--- src/rtl/expr_ctrl_pkg.sv ---
// Shared definitions for the expression sweep controller: state encoding,
// default sizing and the golden Expr04 truth table.
package expr_ctrl_pkg;

   typedef enum logic [1:0] {
      IDLE = 2'd0,
      RUN  = 2'd1,
      DONE = 2'd2
   } state_t;

   localparam int N_IN_DEF   = 3;
   localparam int SETTLE_DEF = 1;

   // f = a & ~(b & c) is high only for vec 4, 5 and 6
   localparam logic [7:0] EXPR04_TT = 8'h70;

endpackage

--- src/rtl/expr_settle_timer.sv ---
// Per-vector settle counter: clears to zero, counts up on request and flags
// the cycle in which the configured settle count has been reached.
module expr_settle_timer #(
   parameter logic [3:0] LIMIT = 4'd1
) (
   input  logic clk,
   input  logic rst,
   input  logic i_clr,
   input  logic i_inc,
   output logic o_term
);

   logic [3:0] r_cnt;

   // Counter register; clear has priority over increment.
   always_ff @(posedge clk) begin
      if (rst) begin
         r_cnt <= 4'd0;
      end else if (i_clr) begin
         r_cnt <= 4'd0;
      end else if (i_inc) begin
         r_cnt <= r_cnt + 4'd1;
      end else begin
         r_cnt <= r_cnt;
      end
   end

   assign o_term = (r_cnt == LIMIT);

endmodule

--- src/rtl/expr_sweep_ctrl.sv ---
// Exhaustive truth-table sweeper: drives every input vector, samples the
// reference and checked outputs after a settle delay and reports pass/fail.
module expr_sweep_ctrl
   import expr_ctrl_pkg::*;
#(
   parameter int N_IN   = N_IN_DEF,
   parameter int SETTLE = SETTLE_DEF
) (
   input  logic                 clk,
   input  logic                 rst,
   input  logic                 start,
   output logic [N_IN-1:0]      vec,
   input  logic                 f_ref,
   input  logic                 f_dut,
   output logic                 busy,
   output logic                 done,
   output logic [2**N_IN-1:0]   table_ref,
   output logic [2**N_IN-1:0]   table_dut,
   output logic [2**N_IN-1:0]   mismatch,
   output logic                 pass
);

   localparam int              NV       = 2**N_IN;
   localparam logic [N_IN-1:0] VEC_LAST = {N_IN{1'b1}};

   state_t            r_state;
   state_t            w_state;
   logic [N_IN-1:0]   r_vec;
   logic [N_IN-1:0]   w_vec;
   logic              r_busy;
   logic              w_busy;
   logic              r_done;
   logic              w_done;
   logic              r_pass;
   logic              w_pass;
   logic [NV-1:0]     r_tref;
   logic [NV-1:0]     w_tref;
   logic [NV-1:0]     r_tdut;
   logic [NV-1:0]     w_tdut;
   logic              w_clr;
   logic              w_inc;
   logic              w_term;

   expr_settle_timer #(
      .LIMIT (SETTLE[3:0])
   ) u_timer (
      .clk    (clk),
      .rst    (rst),
      .i_clr  (w_clr),
      .i_inc  (w_inc),
      .o_term (w_term)
   );

   // State and result registers.
   always_ff @(posedge clk) begin
      if (rst) begin
         r_state <= IDLE;
         r_vec   <= '0;
         r_busy  <= 1'b0;
         r_done  <= 1'b0;
         r_pass  <= 1'b0;
         r_tref  <= '0;
         r_tdut  <= '0;
      end else begin
         r_state <= w_state;
         r_vec   <= w_vec;
         r_busy  <= w_busy;
         r_done  <= w_done;
         r_pass  <= w_pass;
         r_tref  <= w_tref;
         r_tdut  <= w_tdut;
      end
   end

   // Next-state and next-result logic for the sweep sequencer.
   always_comb begin
      w_state = r_state;
      w_vec   = r_vec;
      w_busy  = r_busy;
      w_done  = 1'b0;
      w_pass  = r_pass;
      w_tref  = r_tref;
      w_tdut  = r_tdut;
      w_clr   = 1'b0;
      w_inc   = 1'b0;
      case (r_state)
         IDLE: begin
            if (start) begin
               w_state = RUN;
               w_vec   = '0;
               w_clr   = 1'b1;
               w_tref  = '0;
               w_tdut  = '0;
               w_busy  = 1'b1;
               w_pass  = 1'b0;
            end else begin
               w_state = IDLE;
            end
         end
         RUN: begin
            if (!w_term) begin
               w_inc = 1'b1;
            end else begin
               w_clr         = 1'b1;
               w_tref[r_vec] = f_ref;
               w_tdut[r_vec] = f_dut;
               // pass is resolved from the final tables so it is valid with done
               if (r_vec == VEC_LAST) begin
                  w_state = DONE;
                  w_busy  = 1'b0;
                  w_done  = 1'b1;
                  w_pass  = ((w_tref ^ w_tdut) == '0);
               end else begin
                  w_vec = r_vec + N_IN'(1);
               end
            end
         end
         DONE: begin
            w_state = IDLE;
         end
         default: begin
            w_state = IDLE;
            w_busy  = 1'b0;
         end
      endcase
   end

   assign vec       = r_vec;
   assign busy      = r_busy;
   assign done      = r_done;
   assign pass      = r_pass;
   assign table_ref = r_tref;
   assign table_dut = r_tdut;
   assign mismatch  = r_tref ^ r_tdut;

endmodule

--- config.mk ---
export PLATFORM = asap7
export DESIGN_NAME = expr_sweep_ctrl
export DESIGN_NICKNAME = d
export VERILOG_FILES = /design/src/rtl/expr_ctrl_pkg.sv /design/src/rtl/expr_settle_timer.sv /design/src/rtl/expr_sweep_ctrl.sv
export SDC_FILE = /design/constraint.sdc
export NUM_CORES = 1
export LEC_CHECK = 0
export ABC_CLOCK_PERIOD_IN_PS = 850
export BUFFER_PORTS_ARGS = -buffer_cell BUFx2_ASAP7_75t_R
export CAP_MARGIN = 15
export CORE_MARGIN = 1
export CORE_UTILIZATION = 40
export CORNER = WC
export DETAILED_ROUTE_END_ITERATION = 10
export GPL_ROUTABILITY_DRIVEN = 0
export MAX_ROUTING_LAYER = M5
export PLACE_DENSITY = 0.7
export SETUP_SLACK_MARGIN = 5.0
export SYNTH_ARGS = -nofsm -noshare
export SYNTH_HDL_FRONTEND = slang
export SYNTH_SLANG_ARGS = --single-unit
export TNS_END_PERCENT = 1
--- constraint.sdc ---
# times in ps, capacitances in fF
create_clock -name clk -period 850 [get_ports clk]
set_input_delay 42.5 -clock clk [delete_from_list [all_inputs] [get_ports clk]]
set_output_delay 42.5 -clock clk [all_outputs]
set_load 1 [all_outputs]
==> results by stage, run 1 <==
Synth:
- The share of synthesized area occupied by flip-flops and latches is 31.02%.
- For this run, the number of Yosys warnings is 1.
- Counting every net in the synthesized netlist gives roughly 220.
- The average cell area after synthesis is about 0.12 sq um.
- After technology mapping, the gate count stands at ~210.
- The number of different library cells in the post-synthesis netlist is 34.
- The synthesized netlist occupies a cell area of roughly 26 sq um.
- After synthesis the netlist holds a flip-flop and latch count of 28.

Floorplanning:
- In this run the horizontal extent of the chip is roughly 10 microns.
- The die outline height is 10.11 microns.
- The number of top-level pins is 35.
- The floorplan has 29 rows.
- The core footprint is ~63 sq um.
- The area of the die is 102.2 sq um.
- The initial utilization of the core area, before any placement, comes to about two fifths.

Route:
- The count of nets left with antenna violations after detail routing is 0.
- After detailed routing, the total wire length is just under 500 microns.
- The number of search-and-repair iterations in the first detailed-routing pass is 3.
- After detailed routing, the number of remaining DRC violations is 0.
- The starting DRC count in detailed routing is 29.
- The post-detailed-route wirelength per cell is about 1.7 microns.
- The detailed-route vias per instance is about 6.4.
- The routed layout has ~1800 vias.

Status:
- The run finished with clean final reports.

Global routing:
- In the global route stage, overall resource usage came out at under 10%.
- The via count of the first global-routing pass came to about 1800.
- Summed over all layers, the global routing overflow is 0.
- The wire length of the first global-routing pass is around 790 microns.
- The largest net degree at the start of global routing is 22.

Timing:
- The number of hold violations in the final report was 0.
- Setup repair after global routing left no endpoint under its margin.
- Static timing analysis puts the maximum clock frequency at between 1.5 and 2 GHz.
- The final setup TNS is 0 ps.
- The final critical path takes up between 60% and 70% of the cycle.
- The final-report max-slew violation count is 0.
- The clock arrives with 10.54 ps of skew.
- Counting I/O delays and the setup requirement, the final critical path takes roughly 510 ps.
- The relative slew slack is 18.91%.
- Setup violations remaining at the end of the flow were counted as 0.
- At the pin with the least slew margin, the transition time is between 200 and 300 ps.

Setup path:
- The kind of critical path is flip-flop to flip-flop.
- The category of the worst setup path capture point is a flip-flop.
- Measured in cells, the most critical reg-to-reg path has a length of 5.
- STA classifies the critical path startpoint as a flip-flop.
- For the worst setup path, the data arrival time is 598 ps.
- Of all nets on the critical path, the largest fanout is 21.
- The required time of the critical path is 936 ps.

Finish:
- The final antenna diode count is 0.
- The most common library cell in the layout ignoring fill and taps is BUFx2.
- The post-route non-filler standard cell count is approximately 290.
- Cells with a size suffix above 1 make up around two fifths of the layout.
- Relative to the synthesized area, the layout overhead comes to 11.14%.
- In the layout the commonest cells are BUFx2 (40), INVx1 (30), DFFHQNx1 (28).
- The final standard cell area without fillers is just under 30 sq um.
- At the end of the flow, the number of nets in the layout was 235.

Clock network:
- The maximum buffer depth of the clock tree is 2.
- The insertion delay to the later sink of the worst-skew pair is between 80 and 90 ps.
- TritonCTS built the clock tree.
- After clock tree synthesis, the clock-pin slew on the worst setup and hold paths is about 75 ps.
- Buffers inserted during clock tree synthesis total 3.
- In this run the number of H-tree levels came out at 1.
- Once the clock tree was built, the setup fixing pass inserted 0 buffers.
- The tree is rooted in a BUFx2.
- The number of hold buffers added after CTS was 3.
- The number of gates given a new drive strength after cts is 0.
- The number of clock sinks is 28.

Placement:
- The total cell area at the placement stage is between 20 and 30 sq um.
- The placed wire-length estimate after detailed placement is 368.2 microns.
- Once placement completed, the tool counted placed cells totaling 280.
- The count of buffers from port buffering is 34.

Min path:
- The min-delay analysis places its worst path in the category input pin to flip-flop.
- The count of cells along the worst hold path is 2.

Power:
- The worst-case IR drop observed on VDD is roughly 0.55 mV.
- The leakage power summed over all cells is a little over 400 nW.
- The power density over the cells is 1733 nW/um^2.

Flow run:
- Max-cap violations in this run came to 0.
## metal layers
| layer | part of all wire (%) | routed length, microns | track usage, % | vias to the layer above |
|---|---|---|---|---|
| M5 | 2.5 | 12 | 1.310 | 0 |
| M6 | 0 | 0 | - | 0 |
| M4 | 7.8 | 38 | 2.068 | 15 |
| M2 | 43 | 207 | 14.10 | 982 |
| M7 | 0 | 0 | - | - |
| M1 | - | - | - | 760 |
| M3 | 47 | 227 | 11.39 | 89 |
## worst paths after layout
path | start | endpoint | slack [ps]
min reg2reg | table_ref[7]$_SDFFE_PP0P_ | table_ref[7]$_SDFFE_PP0P_ | 83
max | vec[0]$_SDFFE_PP0P_ | pass$_SDFFE_PP0P_ | 338
min | f_ref | table_ref[6]$_SDFFE_PP0P_ | 8
max reg2reg | vec[0]$_SDFFE_PP0P_ | pass$_SDFFE_PP0P_ | 338
## cells by family after synthesis
group,Yosys count,share of synthesized area [%]
AOI/OAI and AO/OA,54,26.59
buffers and inverters,58,12.91
xor gates and xnor gates,13,7.922
DFF,28,31.02
and+or+nand+nor,58,21.55
## worst max-delay path: stages, from the launching register on
cell and delay, ps:
DFFHQNx1 201, INVx1 110, OR4x1 78, AO221x1 45, OA211x2 55, AO31x2 30
## registers in the layout, indices dropped and copies added, names as in the netlist
register / flops
table_ref: 8
done: 1
busy: 1
u_timer.r_cnt: 4
pass: 1
table_dut: 8
vec: 3
r_state: 2
## cells in the mapped netlist
cell,count,area share [%]
INVx1,30,5.0
DFFHQNx1,28,31
BUFx2,18,5.0
AO21x1,13,4.3
AO32x1,12,5.3
NAND2x1,12,4.0
XOR2x2,9,5.5
AND2x2,8,2.7
AND3x1,8,2.7
AND4x1,7,2.7
OR3x1,7,2.3
AO31x2,6,5.3
OA21x2,6,2.3
BUFx3,5,1.7
INVx2,4,0.89
NOR2x1,4,1.3
OAI22x1,4,2.2
OR4x1,4,1.6
XNOR2x2,4,2.4
AO221x1,3,1.7
AOI21x1,3,1.3
OA211x2,3,1.3
AO211x2,2,1.8
AND4x2,1,0.44
AND5x1,1,0.44
AND5x2,1,1.1
AOI22x1,1,0.55
INVx5,1,0.39
NAND2x2,1,0.55
NAND3x1,1,0.61
OAI21x1,1,0.44
OR2x2,1,0.33
OR3x2,1,0.39
OR5x1,1,0.44
## metrics by stage
step	util (%)	total power, mW	hold slack [ps]	worst slack (ps)
4_1_cts	46.42	0.05101	5.370	338.8
6_report	46.42	0.05067	7.947	338.3
5_1_grt	46.42	0.05200	3.890	322.7
2_1_floorplan	-	0.03780	33.82	447.2
3_3_place_gp	45.61	0.03878	71.37	351.9
3_5_place_dp	45.61	0.03880	70.63	346.7
## report_power, final
| group | internal (mW) | total, mW | switching (mW) | leakage (nW) |
|---|---|---|---|---|
| combinational | 0.00262 | 0.00621 | 0.00326 | 332 |
| sequential | 0.0310 | 0.0315 | 0.000446 | 71.1 |
| clock | 0.00333 | 0.0129 | 0.00960 | 3.89 |
## cell type report
type | count | area (sq um)
Fill cell | 349 | 33.75
Clock buffer | 3 | 0.2187
Tap cell | 58 | 1.691
Clock inverter | 1 | 0.07290
Multi-Input combinational cell | 125 | 14.76
Timing Repair Buffer | 37 | 2.697
Sequential cell | 28 | 8.165
Inverter | 35 | 1.648
(Power assumes the default switching activity.)
==> run 2, diff against run 1 <==
--- a/config.mk
+++ b/config.mk
@@ -5,7 +5,7 @@
 export SDC_FILE = /design/constraint.sdc
 export NUM_CORES = 1
 export LEC_CHECK = 0
-export ABC_CLOCK_PERIOD_IN_PS = 850
+export ABC_CLOCK_PERIOD_IN_PS = 505
 export BUFFER_PORTS_ARGS = -buffer_cell BUFx2_ASAP7_75t_R
 export CAP_MARGIN = 15
 export CORE_MARGIN = 1
==> constraint.sdc (replaced) <==
# times in ps, capacitances in fF
create_clock -name clk -period 505 [get_ports clk]
set_input_delay 25.25 -clock clk [delete_from_list [all_inputs] [get_ports clk]]
set_output_delay 25.25 -clock clk [all_outputs]
set_load 1 [all_outputs]
==> run 2 against run 1 <==
  * Sequential cell count stayed put
  * First-iteration DRC count is 59% higher
  * Cell area is 2.0% higher
  * Setup slack worse by 270 ps
  * Critical endpoint unchanged
  * Largest cell class unchanged
==> results by stage, run 2 (same netlist as run 1, synthesis figures left out) <==
Route:
- The number of search-and-repair iterations in the first detailed-routing pass was 3 (unchanged).
- The total detailed-routing wirelength is 500 microns (+3.1%).
- The DRC violation count after routing is 0 (unchanged).
- The starting DRC count in detailed routing was 46 (+59%).
- The number of vias in the routed layout was 1903 (+3.1%).
- The detailed-route vias per instance came to 6.451 (+0.29%).
- The count of nets left with antenna violations after detail routing was 0 (unchanged).
- The post-detailed-route wirelength per cell is 1.695 microns (+0.30%).

Power:
- The cell-internal power is 62.40 uW (+69%).
- The sequential cell fraction of total power came to 61.6% (-0.6 points).
- The combinational group share of total power is 12.5% (+0.2 points).
- The proportion of power drawn by the clock network was 25.9% (+0.4 points).
- The net switching power was 22.92 uW (+72%).
- The maximum ir drop on the vdd rail is 0.8921 mV (+62%).
- The leakage power summed over all cells is 419.9 nW (+3.2%).
- The power density over the cells came to 2874 nW/um^2 (+66%).
- The switching part of the total power came to 26.73% (+0.47 points).
- The overall power of the completed layout is 85.74 uW (+69%).

Timing:
- The transition at the pin with the smallest max-transition slack was 151.3 ps (-108.2 ps).
- The final setup TNS is 0 ps (unchanged).
- The upper clock frequency limit is 2.264 GHz (+16%).
- The number of hold violations in the final report came to 0 (unchanged).
- The minimum period implied by the final worst setup slack is 441.6 ps (-70.09 ps).
- The relative slew slack is 52.71% (+34 points).
- The final setup violation count is 0 (unchanged).
- The final cycle utilization of the critical path is 87.45% (+27 points).
- The final worst clock skew is 8.710 ps (-1.834 ps).
- Setup repair after global routing left no endpoint under its margin.
- The final worst slack is 63.37 ps (-274.9 ps).
- The worst hold slack came to 8.512 ps (+0.5655 ps).
- The final-report max-slew violation count is 0 (unchanged).

Placement:
- The count of buffers from port buffering is 34 (unchanged).
- The post-placement setup slack is 71.34 ps (-275.4 ps).
- The placed wire-length estimate after detailed placement is 383 microns (+4.0%).

Global routing:
- The total congestion overflow after global routing came to 0 (unchanged).
- The M2 global-route usage was 15.06% (+0.96 points).
- The global-route usage over all layers is 8.124% (+0.38 points).
- The wire length of the first global-routing pass is 827 microns (+4.8%).
- The largest net degree at the start of global routing is 17 (-23%).
- The layer flagged by global routing as most heavily used is M2.
- The M3 usage in global routing is 11.64% (+0.25 points).
- The via count of the first global-routing pass was 1785 (+1.5%).
- The M4 track demand over resource is 1.906% (-0.16 points).

Clock network:
- The number of clock sinks is 28 (unchanged).
- The CTS clock-pin slew for the worst setup and hold paths is 80 ps (+5 ps).
- The tree is rooted in a BUFx2.
- TritonCTS built the clock tree.
- The post-CTS setup buffer count is 0 (unchanged).
- The maximum buffer depth of the clock tree is 2 (unchanged).
- The number of CTS-inserted buffers is 3 (unchanged).
- The insertion delay to the later sink of the worst-skew pair came to 80 ps (about the same).
- The H-tree level count is 1 (unchanged).

Flow run:
- The max-cap check violation count is 0 (unchanged).

Floorplanning:
- The die outline height is 10.11 microns (unchanged).
- The number of top-level pins is 35 (unchanged).
- The initial core utilization was 41.77% (unchanged).
- The width of the chip is 10.11 microns (unchanged).
- The area of the die is 102.2 sq um (unchanged).
- The core footprint was 63.00 sq um (unchanged).
- The standard-cell row count was 29 (unchanged).

Finish:
- The final antenna diode count is 0 (unchanged).
- The number of nets at the end of the flow is 243 (+3.4%).
- In the layout the commonest cells are BUFx2 (48), INVx1 (30), DFFHQNx1 (28).
- The share of post-route cells with drive strength above 1 was 40.93% (+2.1 points).
- The area taken by flip-flops and latches is 8.165 sq um (unchanged).
- The growth of design area from synthesis to finish is 13.35%.
- The most common library cell in the layout ignoring fill and taps is BUFx2.
- The multi-input combinational cell area is 14.76 sq um (unchanged).
- The layout filler cell count is 343 (-1.7%).
- The core occupancy in the finished layout came to 47.35% (+0.93 points).

Min path:
- The worst min-delay path class is input pin to flip-flop.

Setup path:
- STA classifies the critical path endpoint as a flip-flop.
- The worst setup path is launched from a flip-flop.
- The arrival time of the worst setup path is 504 ps (-94 ps).
- The largest fanout of any net on the critical path is 10 (-52%).
- The required time of the critical path is 567 ps (-369 ps).
- The setup path with the least slack is of type flip-flop to flip-flop.

Status:
- The flow ran to the end, and the final reports show no timing, DRC or antenna violations.
## run 2: path summary, 6_finish.rpt
check / startpoint / endpoint / slack [ps] / cells past startpoint
max: vec[2]$_SDFFE_PP0P_ / pass$_SDFFE_PP0P_ / 63 / 6
min: rst / done$_SDFF_PP0_ / 9 / 4
max reg2reg: vec[2]$_SDFFE_PP0P_ / pass$_SDFFE_PP0P_ / 63 / 6
min reg2reg: table_ref[7]$_SDFFE_PP0P_ / table_ref[7]$_SDFFE_PP0P_ / 85 / 1
## run 2: cell type report
type | count | area share [%]
tap | 58 | 5.670
clock inverter | 1 | 0.2444
sequential | 28 | 27.37
inverter | 35 | 5.523
multi-input combinational | 125 | 49.46
timing repair buffer | 45 | 11.00
clock buffer | 3 | 0.7331
## run 2: critical path, stage by stage (launching register included)
cell      delay, ps
DFFHQNx1        131
BUFx2            75
AND4x1           56
AO21x1           31
XNOR2x2          38
AND5x2           60
AO31x2           31
## run 2: what timing repair did
action,CTS,global route
endpoints found under the setup margin,0,0
resized for setup,0,0
hold endpoints to repair,8,0
hold buffers,5,0
## run 2: through the flow
stage | std cells | area [sq um]
3_3_place_gp | 286 | 29.17
2_1_floorplan | 211 | 26.32
6_report | 295 | 29.83
3_5_place_dp | 286 | 29.17
4_1_cts | 295 | 29.83
5_1_grt | 295 | 29.83
## run 2: per-layer routing
metal / share of wire (%) / routed length, microns
M3: 46 / 229
M2: 44 / 219
M6: 0 / 0
M7: 0 / 0
M4: 7.4 / 37
M5: 2.8 / 14
## run 2: power by group through the flow
stage | Clock [mW] | Sequential, mW | Combinational (mW)
3_5_place_dp | 0 | 0.0549 | 0.0103
5_1_grt | 0.0236 | 0.0530 | 0.0113
3_3_place_gp | 0 | 0.0549 | 0.0103
2_1_floorplan | 0 | 0.0547 | 0.00864
4_1_cts | 0.0221 | 0.0528 | 0.0107
6_report | 0.0222 | 0.0528 | 0.0107
==> run 3, diff against run 2 <==
--- a/config.mk
+++ b/config.mk
@@ -8,7 +8,7 @@
 export ABC_CLOCK_PERIOD_IN_PS = 505
 export BUFFER_PORTS_ARGS = -buffer_cell BUFx2_ASAP7_75t_R
 export CAP_MARGIN = 15
-export CORE_MARGIN = 1
+export CORE_MARGIN = 0.75
 export CORE_UTILIZATION = 40
 export CORNER = WC
 export DETAILED_ROUTE_END_ITERATION = 10
==> run 3 against run 2 <==
  * Core utilization decreased by 0.41 points
  * Wire length down 1.2%
  * Critical path depth is 1 lower
  * Critical endpoint unchanged
  * Largest cell class unchanged
  * Highest routed layer unchanged
==> results by stage, run 3 (same netlist as run 1, synthesis figures left out) <==
Setup path:
- The arrival time of the worst setup path came to 546 ps (+42 ps).
- The required time of the critical path came to 593 ps (+25 ps).
- The category of the worst setup path capture point is a flip-flop.
- The kind of start point of the critical path is a flip-flop.
- The critical path in this run is classified as flip-flop to flip-flop.
- The largest fanout of any net on the critical path is 14 (+4).

Timing:
- The final worst slack is 46.88 ps (-16.49 ps).
- The number of hold violations in the final report was 0 (unchanged).
- The final-report max-slew violation count was 0 (unchanged).
- The relative slew slack was 45.00% (-7.7 points).
- The final setup TNS is 0 ps (unchanged).
- The upper clock frequency limit came to 2.183 GHz (-3.6%).
- The worst hold slack was 7.824 ps (-0.6886 ps).
- The final worst clock skew came to 8.103 ps (-0.6068 ps).
- The final setup violation count is 0 (unchanged).
- The final cycle utilization of the critical path was 90.72% (+3.3 points).
- Setup repair after global routing left no endpoint under its margin.
- The minimum period implied by the final worst setup slack is 458.1 ps (+16.49 ps).
- The transition at the pin with the smallest max-transition slack is 176.0 ps (+24.68 ps).

Floorplanning:
- The initial core utilization is 41.49% (-0.28 points).
- The number of top-level pins came to 35 (unchanged).
- The width of the chip is 9.611 microns (-4.9%).
- The area of the die is 92.37 sq um (-9.6%).
- The standard-cell row count came to 29 (unchanged).
- The die outline height is 9.611 microns (-4.9%).
- The core footprint is 63.42 sq um (+0.67%).

Route:
- The DRC violation count after routing came to 0 (unchanged).
- The starting DRC count in detailed routing came to 35 (-24%).
- The post-detailed-route wirelength per cell was 1.680 microns (-0.86%).
- The total detailed-routing wirelength was 494 microns (-1.2%).
- The number of vias in the routed layout came to 1897 (-0.32%).
- The number of search-and-repair iterations in the first detailed-routing pass was 3 (unchanged).
- The detailed-route vias per instance came to 6.452 (about the same).
- The count of nets left with antenna violations after detail routing came to 0 (unchanged).

Finish:
- The library cells used most frequently in the layout, excluding fill and tap cells, are BUFx2 (46), INVx1 (30), DFFHQNx1 (28).
- The growth of design area from synthesis to finish is 13.13%.
- The share of post-route cells with drive strength above 1 is 40.68% (-0.25 points).
- The number of nets at the end of the flow is 242 (-0.41%).
- The post-route non-filler standard cell count is 294 (-0.34%).
- The final antenna diode count is 0 (unchanged).
- Leaving out fill and tap cells, the most frequent cell in the layout is BUFx2.

Clock network:
- The clock tree from TritonCTS is built.
- The CTS clock-pin slew for the worst setup and hold paths is 80 ps (about the same).
- The insertion delay to the later sink of the worst-skew pair is 80 ps (about the same).
- The number of gates given a new drive strength after cts was 0 (unchanged).
- The maximum buffer depth of the clock tree is 2 (unchanged).
- The number of CTS-inserted buffers is 3 (unchanged).
- The H-tree level count is 1 (unchanged).
- The root cell of the clock tree is BUFx2.
- The number of clock sinks is 28 (unchanged).

Power:
- The overall power of the completed layout is 85.83 uW (+0.10%).
- The leakage power summed over all cells came to 417.8 nW (-0.49%).
- The maximum ir drop on the vdd rail came to 1.037 mV (+16%).
- The power density over the cells came to 2883 nW/um^2 (+0.30%).

Min path:
- The worst min-delay path class is input pin to flip-flop.

Placement:
- The number of instances in the placed design is 285 (-0.35%).
- The post-placement setup slack is 58.40 ps (-12.95 ps).
- The count of buffers from port buffering is 34 (unchanged).
- The placed wire-length estimate after detailed placement is 381 microns (-0.52%).

Status:
- The run finished with clean final reports.

Global routing:
- The M3 usage in global routing is 12.90% (+1.3 points).
- The M2 global-route usage is 16.58% (+1.5 points).
- The wire length of the first global-routing pass is 796 microns (-3.7%).
- The via count of the first global-routing pass is 1743 (-2.4%).
- The global-route usage over all layers is 8.829% (+0.70 points).
- The largest net degree at the start of global routing was 17 (unchanged).
- The total congestion overflow after global routing is 0 (unchanged).
- The M4 track demand over resource is 1.827% (-0.079 points).
- After global routing, the most crowded layer is M2.

Flow run:
- The max-cap check violation count is 0 (unchanged).
run 3: report_power, final:
part	leakage (nW)	internal [mW]	switching, mW	total (mW)
logic	343	0.00466	0.00575	0.0108
registers	71.1	0.0522	0.000619	0.0529
clock network	3.89	0.00562	0.0165	0.0222
run 3: layer usage:
layer / up-vias / routed length, microns
M2: 1016 / 212
M3: 89 / 233
M1: 774 / -
M5: 0 / 12
M6: 0 / 0
M7: - / 0
M4: 18 / 36
run 3: area by class of cell:
class / count / area [sq um]
Multi-Input combinational cell: 125 / 14.76
Fill cell: 344 / 33.65
Inverter: 35 / 1.648
Clock inverter: 1 / 0.07290
Tap cell: 58 / 1.691
Sequential cell: 28 / 8.165
Timing Repair Buffer: 44 / 3.222
Clock buffer: 3 / 0.2187
run 3: stage by stage:
step / utilization (%) / instance area (sq um)
2_1_floorplan: - / 26.32
6_report: 46.94 / 29.77
5_1_grt: 46.94 / 29.77
3_3_place_gp: 45.91 / 29.12
3_5_place_dp: 45.91 / 29.12
4_1_cts: 46.83 / 29.70
run 3: worst paths after layout:
| kind | startpoint | end | slack [ps] | depth (start not counted) |
|---|---|---|---|---|
| worst max-delay path | vec[0]$_SDFFE_PP0P_ | pass$_SDFFE_PP0P_ | 47 | 5 |
| worst min-delay path | f_dut | table_dut[6]$_SDFFE_PP0P_ | 8 | 3 |
| worst max register to register | vec[0]$_SDFFE_PP0P_ | pass$_SDFFE_PP0P_ | 47 | 5 |
| worst min register to register | table_ref[7]$_SDFFE_PP0P_ | table_ref[7]$_SDFFE_PP0P_ | 86 | 1 |
run 3: repair_timing:
action | 4_1_cts | 5_1_grt
hold buffers | 4 | 1
setup buffers | 0 | 0
hold endpoints to repair | 8 | 1
run 3: critical path, cell delays in order, from the launching register on:
cell and delay (ps):
DFFHQNx1 165, INVx1 91, OR4x1 76, AO221x1 45
OA211x2 56, AO31x2 30
